<file path="config.mk">
export PLATFORM = ihp-sg13g2
export DESIGN_NAME = multi_synapse_neuron
export DESIGN_NICKNAME = d
export VERILOG_FILES = /design/src/rtl/neuron_pkg.sv /design/src/rtl/weighted_spike_sum.sv /design/src/rtl/multi_synapse_neuron.sv
export SDC_FILE = /design/constraint.sdc
export NUM_CORES = 1
export LEC_CHECK = 0
export BUFFER_PORTS_ARGS = -buffer_cell sg13g2_buf_2
export CAP_MARGIN = 40
export CORE_ASPECT_RATIO = 1.25
export CORE_UTILIZATION = 45
export CTS_BUF_LIST = sg13g2_buf_8
export DETAILED_ROUTE_END_ITERATION = 8
export RECOVER_POWER = 100
export SKIP_CTS_REPAIR_TIMING = 1
export SLEW_MARGIN = 20
export SYNTH_ARGS = -nofsm -noshare
export SYNTH_HDL_FRONTEND = slang
export SYNTH_HIERARCHICAL = 1
export SYNTH_SLANG_ARGS = --single-unit
export TNS_END_PERCENT = 100
</file>
<file path="constraint.sdc">
create_clock -name i_Clk -period 12.08 [get_ports i_Clk]
set_input_delay 2.416 -clock i_Clk [delete_from_list [all_inputs] [get_ports i_Clk]]
set_output_delay 2.416 -clock i_Clk [all_outputs]
set_load 0.01 [all_outputs]
</file>
<file path="src/rtl/neuron_pkg.sv">
// Shared types and default constants for the multi-synapse neuron.
// State encoding plus the parameter defaults used by top and sub-blocks.
package neuron_pkg;

  typedef logic [1:0] state_t;

  localparam state_t ST_INTEGRATE  = 2'd0;
  localparam state_t ST_FIRE       = 2'd1;
  localparam state_t ST_REFRACTORY = 2'd2;

  localparam int DEF_WIDTH          = 10;
  localparam int DEF_N_INPUTS       = 4;
  localparam int DEF_WEIGHT_W       = 6;
  localparam int DEF_THRESHOLD      = 500;
  localparam int DEF_BASE           = 100;
  localparam int DEF_RESET_V        = 80;
  localparam int DEF_LEAK_SHIFT     = 4;
  localparam int DEF_REFRACT_CYCLES = 8;

endpackage

</file>
<file path="src/rtl/weighted_spike_sum.sv">
// Combinational sum of the weights of all currently asserted synapses.
// Result width leaves headroom so the sum can never overflow.
module weighted_spike_sum
  import neuron_pkg::*;
#(
  parameter int N_INPUTS = DEF_N_INPUTS,
  parameter int WEIGHT_W = DEF_WEIGHT_W,
  localparam int SUM_W =
    WEIGHT_W + $clog2(N_INPUTS) + 1
) (
  input  logic [N_INPUTS-1:0]          spikes,
  input  logic [N_INPUTS*WEIGHT_W-1:0] weights,
  output logic [SUM_W-1:0]             sum
);

  always_comb begin
    sum = '0;
    for (int k = 0; k < N_INPUTS; k++) begin
      if (spikes[k]) begin
        sum = sum + SUM_W'(
          weights[k*WEIGHT_W +: WEIGHT_W]);
      end
    end
  end

endmodule

</file>
<file path="src/rtl/multi_synapse_neuron.sv">
// Leaky integrate-and-fire neuron with weighted synapses,
// a one-cycle fire pulse and a fixed-length refractory window.
module multi_synapse_neuron
  import neuron_pkg::*;
#(
  parameter int WIDTH          = DEF_WIDTH,
  parameter int N_INPUTS       = DEF_N_INPUTS,
  parameter int WEIGHT_W       = DEF_WEIGHT_W,
  parameter int THRESHOLD      = DEF_THRESHOLD,
  parameter int BASE           = DEF_BASE,
  parameter int RESET_V        = DEF_RESET_V,
  parameter int LEAK_SHIFT     = DEF_LEAK_SHIFT,
  parameter int REFRACT_CYCLES = DEF_REFRACT_CYCLES
) (
  input  logic                         i_Clk,
  input  logic                         i_Reset,
  input  logic [N_INPUTS-1:0]          i_Spikes,
  input  logic [N_INPUTS*WEIGHT_W-1:0] i_Weights,
  output logic [WIDTH-1:0]             o_Potential,
  output logic                         o_Spike,
  output logic                         o_Refractory,
  output logic [15:0]                  o_Spike_Count
);

  localparam int SUM_W =
    WEIGHT_W + $clog2(N_INPUTS) + 1;
  localparam int ADD_W =
    ((WIDTH > SUM_W) ? WIDTH : SUM_W) + 1;
  localparam int CNT_W = (REFRACT_CYCLES > 0) ?
    $clog2(REFRACT_CYCLES + 1) : 1;

  localparam logic [WIDTH-1:0] MAX_V   = '1;
  localparam logic [WIDTH-1:0] BASE_V  = WIDTH'(BASE);
  localparam logic [WIDTH-1:0] THR_V   = WIDTH'(THRESHOLD);
  localparam logic [WIDTH-1:0] RESET_P = WIDTH'(RESET_V);
  localparam logic [CNT_W-1:0] RC_V    =
    CNT_W'(REFRACT_CYCLES);

  state_t             state;
  logic [CNT_W-1:0]   refr_cnt;
  logic [SUM_W-1:0]   sum;
  logic [WIDTH-1:0]   diff;
  logic [WIDTH-1:0]   leak_step;
  logic [WIDTH-1:0]   leaked;
  logic [ADD_W-1:0]   raw;
  logic [WIDTH-1:0]   next_int;
  logic               fire_now;

  weighted_spike_sum #(
    .N_INPUTS (N_INPUTS),
    .WEIGHT_W (WEIGHT_W)
  ) u_sum (
    .spikes  (i_Spikes),
    .weights (i_Weights),
    .sum     (sum)
  );

  // Leak toward BASE, always moving at least one step.
  always_comb begin
    diff      = '0;
    leak_step = '0;
    leaked    = o_Potential;
    if (o_Potential > BASE_V) begin
      diff      = o_Potential - BASE_V;
      leak_step = diff >> LEAK_SHIFT;
      if (leak_step == '0) leak_step = WIDTH'(1);
      leaked    = o_Potential - leak_step;
    end else if (o_Potential < BASE_V) begin
      diff      = BASE_V - o_Potential;
      leak_step = diff >> LEAK_SHIFT;
      if (leak_step == '0) leak_step = WIDTH'(1);
      leaked    = o_Potential + leak_step;
    end
  end

  always_comb begin
    raw = ADD_W'(o_Potential) + ADD_W'(sum);
    if (sum == '0) begin
      next_int = leaked;
    end else if (raw > ADD_W'(MAX_V)) begin
      next_int = MAX_V;
    end else begin
      next_int = raw[WIDTH-1:0];
    end
    fire_now = (next_int >= THR_V);
  end

  always_ff @(posedge i_Clk) begin
    if (i_Reset) begin
      state         <= ST_INTEGRATE;
      refr_cnt      <= '0;
      o_Potential   <= BASE_V;
      o_Spike       <= 1'b0;
      o_Refractory  <= 1'b0;
      o_Spike_Count <= 16'd0;
    end else begin
      unique case (state)
        ST_INTEGRATE: begin
          o_Potential <= next_int;
          if (fire_now) begin
            o_Spike       <= 1'b1;
            o_Spike_Count <= o_Spike_Count + 16'd1;
            state         <= ST_FIRE;
          end
        end
        ST_FIRE: begin
          o_Spike     <= 1'b0;
          o_Potential <= RESET_P;
          if (REFRACT_CYCLES == 0) begin
            state <= ST_INTEGRATE;
          end else begin
            state        <= ST_REFRACTORY;
            o_Refractory <= 1'b1;
            refr_cnt     <= RC_V;
          end
        end
        ST_REFRACTORY: begin
          o_Potential <= leaked;
          refr_cnt    <= refr_cnt - CNT_W'(1);
          if (refr_cnt == CNT_W'(1)) begin
            state        <= ST_INTEGRATE;
            o_Refractory <= 1'b0;
          end
        end
        default: begin
          state        <= ST_INTEGRATE;
          o_Spike      <= 1'b0;
          o_Refractory <= 1'b0;
          refr_cnt     <= '0;
        end
      endcase
    end
  end

endmodule

</file>
Word level (Yosys, flattened, before mapping):

Cells that the tools add are included.

* register bits after elaboration: 34
* input port bits: 30
* output and inout bits: 28
* word-level logic and storage cells: 58

* add/sub/neg operators: 10
* $lt $le $gt $ge: 4
* eq/ne operators: 5
* muxes and demuxes: 22
* bitwise operators: 2
* reduce and logical (&&, ||, !) cells: 9

Operators with widths (number)
* 2-to-1 mux 10 bit: 7
* case mux 10 bit (3 select lines): 1
* 2-to-1 mux 9 bit: 3
* logical NOT 10 bit: 2
* adder 9 x 6 -> 9 bit: 2
* 2-to-1 mux 6 bit: 3
* adder 16 x 1 -> 16 bit (second input constant): 1
* case mux 4 bit (3 select lines): 1
* adder 10 x 9 -> 11 bit: 1
* greater-than comparator 11 x 10 -> 1 bit (second input constant): 1
* adder 10 bit: 1
* >= comparator 10 x 9 -> 1 bit (second input constant): 1
* greater-than comparator 10 x 7 -> 1 bit (second input constant): 1
* less-than comparator 10 x 7 -> 1 bit (second input constant): 1
* subtractor 10 bit: 1
* subtractor 10 x 7 -> 10 bit (second input constant): 1
* subtractor 7 x 10 -> 10 bit (first input constant): 1
* logical NOT 9 bit: 1
* AND reduction 2 bit: 4
* adder 6 x 6 -> 7 bit: 1
* case mux 2 bit (3 select lines): 1
* == test 4 x 1 -> 1 bit (second input constant): 1
* 2-to-1 mux 2 bit: 2
* != test 2 bit (second input constant): 2
* other kinds (9): 11

Logic depth before layout (Yosys ltp):

Gate-level depths: netlist (run 1).

* depth after elaboration: 14
* gate-level depth with buffers: 28
* mapped depth without buffers: 23

Cells and area by module:

The synthesis (run 1) kept the hierarchy.

By module, submodules not included
* multi_synapse_neuron: instances 1, cells an instance 614, area each 7543.9 um2, sequential area each 1665.6 um2
* weighted_spike_sum: instances 1, cells an instance 233, area each 2345.9 um2, sequential area each 0.0 um2

Least setup slack after synthesis (run 1):

Ideal clock, no wire load.

* path kind: input port to flip-flop
* from: in i_Weights[6]
* to: reg o_Spike_Count[10]
* library setup time: 118 ps
* data arrival time: 6064 ps
* required time: 11962 ps
* setup slack: 5898 ps
* stages on the path: 25
* buffers on the path: 2
* cells stage by stage: and2_2 -> mux2_1 -> a221oi_1 -> o21ai_1 -> o21ai_1 -> a221oi_1 -> nor4_2 -> xor2_1 -> a22oi_1 -> or2_1 -> a221oi_1 -> a21o_1 -> buf_1 -> o21ai_1 -> a221oi_1 -> o21ai_1 -> a21o_1 -> and2_1 -> buf_1 -> and2_1 -> a22oi_1 -> o21ai_1 -> nor4_2 -> o21ai_1 -> mux2_1

* word-level cells in the longest chain between the ends: 12
* elaborated cells on any way between the ends: 13
* classes of those cells: add/sub: 4; order compare: 2; mux: 5; reduce/logical: 2

RTL lines
* start: declaration: RTL line multi_synapse_neuron.sv:18 `input logic [N_INPUTS*WEIGHT_W-1:0] i_Weights,`
* adder 6 x 6 -> 7 bit (*): RTL line weighted_spike_sum.sv:20 `sum = sum + SUM_W'(`
* 2-to-1 mux 9 bit (*): RTL line weighted_spike_sum.sv:19 `if (spikes[k]) begin`
* adder 9 x 6 -> 9 bit: RTL line weighted_spike_sum.sv:20
* 2-to-1 mux 9 bit (*): RTL line weighted_spike_sum.sv:19
* adder 9 x 6 -> 9 bit: RTL line weighted_spike_sum.sv:20
* 2-to-1 mux 9 bit (*): RTL line weighted_spike_sum.sv:19
* named net sum[7]: RTL line multi_synapse_neuron.sv:41 `logic [SUM_W-1:0] sum;`
* adder 10 x 9 -> 11 bit: RTL line multi_synapse_neuron.sv:77 `raw = ADD_W'(o_Potential) + ADD_W'(sum);`
* greater-than comparator 11 x 10 -> 1 bit: RTL line multi_synapse_neuron.sv:80 `end else if (raw > ADD_W'(MAX_V)) begin`
* 2-to-1 mux 10 bit: RTL line multi_synapse_neuron.sv:80
* 2-to-1 mux 10 bit (*): RTL line multi_synapse_neuron.sv:78 `if (sum == '0) begin`
* >= comparator 10 x 9 -> 1 bit (*): RTL line multi_synapse_neuron.sv:85 `fire_now = (next_int >= THR_V);`
* AND reduction 2 bit (no source line) (*)
* end signal: assignment: RTL line multi_synapse_neuron.sv:102 `o_Spike_Count <= o_Spike_Count + 16'd1;`
* end: declaration: RTL line multi_synapse_neuron.sv:22 `output logic [15:0] o_Spike_Count`

The timed path passes the listed nets; every way through them passes the cells marked *.
A chain may end at the register's enable or synchronous reset.

Worst setup path in the final report (run 1):

* from: in i_Spikes[1]
* to: reg o_Spike_Count[4]

* word-level cells in the longest chain between the ends: 11
* elaborated cells on any way between the ends: 12
* classes of those cells: add/sub: 3; order compare: 2; mux: 5; reduce/logical: 2

RTL lines
* start: declaration: RTL line multi_synapse_neuron.sv:17 `input logic [N_INPUTS-1:0] i_Spikes,`
* 2-to-1 mux 9 bit (*): RTL line weighted_spike_sum.sv:19
* adder 9 x 6 -> 9 bit: RTL line weighted_spike_sum.sv:20
* 2-to-1 mux 9 bit (*): RTL line weighted_spike_sum.sv:19
* adder 9 x 6 -> 9 bit: RTL line weighted_spike_sum.sv:20
* 2-to-1 mux 9 bit (*): RTL line weighted_spike_sum.sv:19
* named net sum[6]: RTL line multi_synapse_neuron.sv:41
* adder 10 x 9 -> 11 bit: RTL line multi_synapse_neuron.sv:77
* greater-than comparator 11 x 10 -> 1 bit: RTL line multi_synapse_neuron.sv:80
* 2-to-1 mux 10 bit: RTL line multi_synapse_neuron.sv:80
* 2-to-1 mux 10 bit (*): RTL line multi_synapse_neuron.sv:78
* >= comparator 10 x 9 -> 1 bit (*): RTL line multi_synapse_neuron.sv:85
* AND reduction 2 bit (no source line) (*)

Marked as above.

==> results of run 1 <==
[placed cells by master, fill, tap and decap left out, types with 16 or more instances in the layout]
master    Yosys  layout
nand4_1      19      19
tiehi         1      34
inv_1        34      40
dfrbpq_1     34      34
and2_1       31      31
buf_1        35      92
nand2b_1     18      18
o21ai_1      77      77
a21o_1       35      35
nor2_1       91      91
a221oi_1     26      26
or2_1        16      16
a21oi_1      67      67
nand3_1      40      40
nor3_1       30      30
buf_2        13      27
nand2_1      74      74
mux2_1       26      26
nor2b_1      28      28
xnor2_1      36      36
[area by class of cell]
cell class                 count  area (um^2)  share of cell area [%]
clock buffer                   9          212                    2.02
sequential                    34         1670                    15.8
multi-input combinational    710         7260                    69.0
tie                           35          254                    2.41
clock inverter                 6         32.7                   0.310
inverter                      34          185                    1.76
timing repair buffer         119          913                    8.67
[where the power goes]
part / internal (mW) / total, mW / switching, mW
combinational: 0.268 / 0.709 / 0.441
sequential: 0.184 / 0.202 / 0.0175
clock: 0.0561 / 0.0880 / 0.0314
total: 0.508 / 0.999 / 0.490
[path summary, 6_finish.rpt]
kind | endpoint | slack, ns | cells after the start
worst min register to register | o_Spike | 0.31 | 2
worst max register to register | o_Spike_Count[4] | 8.91 | 14
worst max-delay path | o_Spike_Count[4] | 5.19 | 27
worst min-delay path | o_Spike | 0.31 | 2
[critical path, stage by stage]
cell      delay (ns)
buf_1           0.09
buf_1           0.16
nand2b_1        0.08
mux2_1          0.14
a221oi_1        0.35
o21ai_1         0.23
o21ai_1         0.25
a221oi_1        0.13
nor4_1          0.28
xor2_1          0.25
a22oi_1         0.16
or2_1           0.13
a221oi_1        0.21
xnor2_1         0.26
o21ai_1         0.09
a221oi_1        0.18
o21ai_1         0.10
a21o_1          0.12
and2_1          0.08
buf_1           0.14
and2_1          0.11
a22oi_1         0.07
o21ai_1         0.14
nor4_1          0.26
buf_1           0.24
o21ai_1         0.12
mux2_1          0.14
[registers in the layout, indices dropped and copies added, names as in the netlist]
register / cells
refr_cnt: 4
state: 2
o_Refractory: 1
o_Spike: 1
o_Potential: 10
o_Spike_Count: 16
[cell families (layout without fill, tap and decap cells)]
| family | count (synthesis) | after routing | synth area share (%) |
|---|---|---|---|
| other | 2 | 35 | 0.147 |
| AND/OR/NAND/NOR | 412 | 412 | 38.1 |
| XOR/XNOR | 51 | 51 | 7.49 |
| multiplexers | 26 | 26 | 4.77 |
| AO/OA/AOI/OAI | 221 | 221 | 23.3 |
| buffers and inverters | 101 | 168 | 9.34 |
| flip-flops | 34 | 34 | 16.8 |
[routing by layer]
| layer | track usage (%) | vias up | wire length [um] |
|---|---|---|---|
| Metal5 | 0 | - | 0 |
| Metal4 | 0.167 | 0 | 999 |
| Metal3 | 12.3 | 190 | 9060 |
| Metal2 | 24.0 | 2741 | 11700 |
| Metal1 | - | 3160 | - |
[per-stage QoR]
step | instance area (um^2) | setup WS [ns] | total power [mW]
finish | 10500 | 5.19 | 0.999
detailed placement | 10400 | 5.25 | 0.903
global placement | 10400 | 5.40 | 0.903
global route | 10500 | 4.69 | 1.08
floorplan | 10100 | 5.90 | 0.770
CTS | 10600 | 5.43 | 0.996
==> impl_summary.md, run 1 <==
Hold path
In this run the most critical hold path is launched from o_Spike. The class of the tightest hold or removal check is reg2reg.

STA
The shortest period the worst path allows is 6.89 ns. The number of hold violations in the final report came to 0. The setup TNS is 0 ns. The slew at the pin closest to its max-slew limit is 0.553 ns. The count of final max-slew check failures is 0. Across all hold checks on the routed design, the worst slack comes to 0.313 ns. The upper clock frequency limit is 0.145 GHz. Setup repair after global routing left no endpoint under its margin. Setup violations remaining at the end of the flow were counted as 0. In the finished design, the share of the clock period the worst path needs comes to 57.0%. The normalized max-slew margin is 78.0%. The max-fanout violation count was 0.

The final setup skew is 0.00269 ns.

Yosys
The proportion of netlist area held by the largest area contributor is 16.8%. Among all flip-flop cells after synthesis, the most frequent one is dfrbpq_1. The mapped netlist covers 9890 um^2.

Summed over all instances, the cell type with the most area after synthesis is dfrbpq_1. A synthesized cell averages 11.7 um^2. The distinct cell type count of the synthesized netlist is 37.

The post-synthesis instance total is 847. The number of flip-flops and latches in the synthesized netlist is 34. The most repeated cell in the gate-level netlist after synthesis is nor2_1. Sequential elements use 16.8% of the synthesized area. The warning count from the yosys run is 4. Sorting the synthesized cells by how often they occur yields nor2_1 (91), o21ai_1 (77), nand2_1 (74), a21oi_1 (67), nand3_1 (40). Yosys attributes the largest share of cell area to dfrbpq_1 (17%), o21ai_1 (7.1%), nor2_1 (6.7%), a21oi_1 (6.1%), nand2_1 (5.4%).

Worst setup path
The reg-to-reg critical path startpoint is o_Potential[4]. Data on the critical path is required at its endpoint by 12.13 ns. The type of origin of the critical path is an input pin.

Data on the critical path arrives at its endpoint at 6.94 ns. The startpoint of the worst setup timing path is i_Spikes[1]. Of all nets on the critical path, the largest fanout is 8. The critical path is of the in2reg type. The worst setup path is captured at a flip-flop.

Routing
The number of DRC violations after detailed-routing iteration 0 is 457. The routed wire length is 21.8 mm. The first detailed-routing pass ran for 5 iterations. Using the TritonRoute via totals, the vias-per-cell ratio works out to 6.43.

Dividing the detail-routed wire length by the instance count gives 23.0 um. The detailed router placed 6091 vias in this run. The detail route stage leaves a number of antenna-violating nets equal to 0. The number of design rule violations left after detail routing is 0.

Global route
The global-route wire length before repair is 35.1 mm. The aggregate global routing overflow is 0. Entering global routing, the biggest net connects 9 pins.

The initial antenna violation count is 0. The total global-route track usage is 8.73%. The via count of the first global-routing pass is 5779.

Die
The die area is 33600 um^2. The top-level I/O count is 58. The die outline height is 201 um. The die is 168 um wide.

The total core area is 21500 um^2. The floorplan has 43 rows. The initial standard-cell utilization of the core is 46.1%. The tapcell count is 0.

Status
The flow ran to the end, and the final reports show no timing, DRC or antenna violations.

CTS
TritonCTS built the clock tree. The number of clock buffers added by TritonCTS is 9. The longest clock path from root to sink contains 2 buffers. The number of clock sinks is 34. The clock latency of the later-clocked register in the worst-skew pair is 0.17 ns.

The cell chosen for the clock root is buf_8. The clock-pin slew of the registers on the worst-case setup and hold paths is 0.03 ns. The clock tree synthesis step divided the H-tree into 3 levels.

Power
The cell area power density is 94.9 nW/um^2. The static power due to leakage is 699 nW. The maximum vdd drop is 3030 uV.

Placement
During placement, the flow inserted port buffers numbering 57. Detailed placement ended at an HPWL of 17.7 mm. The cell count after placement is 932. Routability-driven placement finished with a final weighted congestion of 0.525.

Layout
The final net count is 973. The layout overhead on the synthesized area is 6.44%. The post-route netlist has 4.86% of its cells at a drive strength greater than 1. The number of antenna repair diodes is 0. For this run, the share of the core covered by cells in the final layout is 49.1%. For this run, the number of standard cells in the final layout without fillers is 947.

Fill cells in the final layout number 1432.

Run
The max capacitance violation total is 0.
No activity file was read; power rests on OpenSTA's default activity.
==> run 2, diff against run 1 <==
clock period = 7.1 ns   (was 12.08 ns; I/O delays follow)
==> run 2 against run 1 <==
  * Setup slack worse by 4.0 ns
  * Final cell count is 0.11% lower
  * Critical path type unchanged
  * Critical path depth stayed put
  * Power is 70% higher
  * Clock power is 72% higher
  * Count of clock-buffer cells in the layout stayed put
  * Non-clock buffer count is 1 lower
  * Sequential share of layout area hardly changed
==> impl_summary.md, run 2 (same netlist as run 1, synthesis figures left out) <==
Worst setup path
The dominant cell type by count on the critical path is o21ai_1. The startpoint identified for the worst register-to-register timing path is o_Potential[1]. The cell type group with the largest total delay on the critical path is compound AO/OA/AOI/OAI gates. The number of buffer and inverter stages on the critical path came to 4 (unchanged). The startpoint of the worst setup timing path is i_Spikes[1]. The start-to-end type of the worst setup path is in2reg. The slowest cell on the critical path is a221oi_1. The data arrival time of the worst path is 5.94 ns (-1.00 ns). The type of origin of the critical path is an input pin. The register-to-register path setup slack was 3.85 ns (-5.06 ns).

The endpoint kind of the worst setup timing path is a flip-flop. The biggest cell delay along the critical path is 0.33 ns (-0.02 ns). The highest net fanout along the worst path was 8 (unchanged). The critical path required time was 7.15 ns (-4.98 ns).

Die
The overall die width was 168 um (unchanged). The die area was 33600 um^2 (unchanged). The number of placement rows is 43 (unchanged).

The tapcell count is 0 (unchanged). The top-level I/O count is 58 (unchanged). The total core area is 21500 um^2 (unchanged).

The die outline height came to 201 um (unchanged). The initial standard-cell utilization of the core is 46.1% (unchanged).

Global route
The initial antenna violation count is 0 (unchanged). The via count of the first global-routing pass was 5839 (+1.0%). The aggregate global routing overflow is 0 (unchanged). The total global-route track usage is 9.00% (+0.27 points). The pin count of the biggest net entering global routing was 9 (unchanged). The global-route wire length before repair was 35.8 mm (+2.2%).

STA
For this run, the top clock speed supported by timing is 0.170 GHz. The worst-case setup margin in the final layout came to 1.21 ns (-3.98 ns). The normalized max-slew margin is 78.9% (+0.98 points). The slew at the pin closest to its max-slew limit is 0.528 ns (-0.0246 ns).

Setup repair after global routing left no endpoint under its margin. The count of final max-slew check failures came to 0 (unchanged). The period utilization is 83.0%.

The final number of setup-violating endpoints was 0 (unchanged). The worst hold margin came to 0.312 ns (-0.000914 ns). The shortest period the worst path allows is 5.89 ns.

The number of hold violations in the final report came to 0 (unchanged). The setup TNS is 0 ns (unchanged). The max-fanout violation count was 0 (unchanged). The final setup skew is 0.00435 ns (+0.00165 ns).

CTS
In this run the clock root is driven by a buf_8. The clock tree from TritonCTS is built. The total number of H-tree levels is 3 (unchanged). The maximum clock insertion buffer count is 2 (unchanged). The CTS buffer count was 9 (unchanged).

The number of clock sinks is 34 (unchanged). The clock-pin slew of the registers on the worst-case setup and hold paths is 0.03 ns (about the same). The clock latency of the later-clocked register in the worst-skew pair is 0.17 ns (about the same).

Hold path
The startpoint of the lowest-slack hold path is o_Spike. The class of the tightest hold or removal check is reg2reg.

Run
The max capacitance violation total is 0 (unchanged).

Routing
The first-pass detailed-route iteration total is 5 (unchanged). The number of vias per cell came to 6.49 (+0.86%). The wire length per cell after detailed routing was 23.6 um (+2.6%).

The final antenna-violating net count is 0 (unchanged). The routed wire length is 22.3 mm (+2.4%). The number of design rule violations left after detail routing was 0 (unchanged). The detailed-route via count is 6137 (+0.76%). The number of DRC violations after detailed-routing iteration 0 was 368 (-19%).

Placement
The half-perimeter wire length after detailed placement is 18.2 mm (+2.9%). The worst slack after detailed placement is 1.29 ns (-3.95 ns). The placer congestion estimate came to 0.535 (+1.8%). The number of input and output port buffers inserted is 57 (unchanged).

Status
The run finished with clean final reports.

Layout
The number of filler instances in the final layout is 1421 (-0.77%). The register bank with the most flops is o_Spike_Count. The final design utilization is 49.0% (about the same).

In the layout the commonest cells are nor2_1 (91), buf_1 (91), o21ai_1 (77). The number of flip-flops in the largest register is 16 (unchanged). The number of antenna repair diodes is 0 (unchanged). The layout overhead on the synthesized area was 6.37% (about the same). The share of cells above drive strength 1 was 4.86% (+0.0051 points).

The final net count came to 972 (-0.10%). The largest registers in the layout are o_Spike_Count (16), o_Potential (10), refr_cnt (4).

Power
The maximum vdd drop is 3390 uV (+12%). The static power due to leakage was 700 nW (+0.15%). The cell area power density is 161 nW/um^2 (+70%).
==> run 2: changes by cell type in the layout (fill, tap and decap cells not counted), sizes merged <==
cell  previous run  this run
buf            128       127
==> run 2: per-stage QoR <==
stage | power, mW | area (um^2) | std cells
6_report | 1.70 | 10500 | 946
5_1_grt | 1.84 | 10500 | 946
4_1_cts | 1.69 | 10600 | 946
3_5_place_dp | 1.54 | 10400 | 931
3_3_place_gp | 1.53 | 10400 | 931
2_1_floorplan | 1.31 | 10100 | 880
==> run 2: routing by layer <==
metal	routed length, um	up-vias	global-route usage, %
Metal3	9030	215	12.4
Metal5	0	-	0
Metal4	1380	0	0.0973
Metal1	-	3167	-
Metal2	11900	2755	25.2
==> run 2: worst paths after layout <==
check                 endpoint  cells after the start
max          o_Spike_Count[10]                     27
min                    o_Spike                      2
max reg2reg  o_Spike_Count[10]                     13
min reg2reg            o_Spike                      2
==> run 2: area by class of cell <==
| cell class | count | area (um^2) | share of cell area [%] |
|---|---|---|---|
| Multi-Input combinational cell | 710 | 7260 | 69.1 |
| Tie cell | 35 | 254 | 2.41 |
| Clock inverter | 6 | 32.7 | 0.310 |
| Clock buffer | 9 | 212 | 2.02 |
| Sequential cell | 34 | 1670 | 15.8 |
| Inverter | 34 | 185 | 1.76 |
| Timing Repair Buffer | 118 | 905 | 8.61 |
==> run 2: power by group <==
| group | total [mW] | switching [mW] | internal (mW) |
|---|---|---|---|
| Clock | 0.151 | 0.0549 | 0.0954 |
| Combinational | 1.20 | 0.745 | 0.455 |
| Sequential | 0.345 | 0.0309 | 0.314 |
| Total | 1.70 | 0.831 | 0.864 |
==> run 2: tightest hold or removal path, cell delays in order (launching register included) <==
cell	delay, ns
dfrbpq_1	0.18
nand2_1	0.04
a21oi_1	0.06
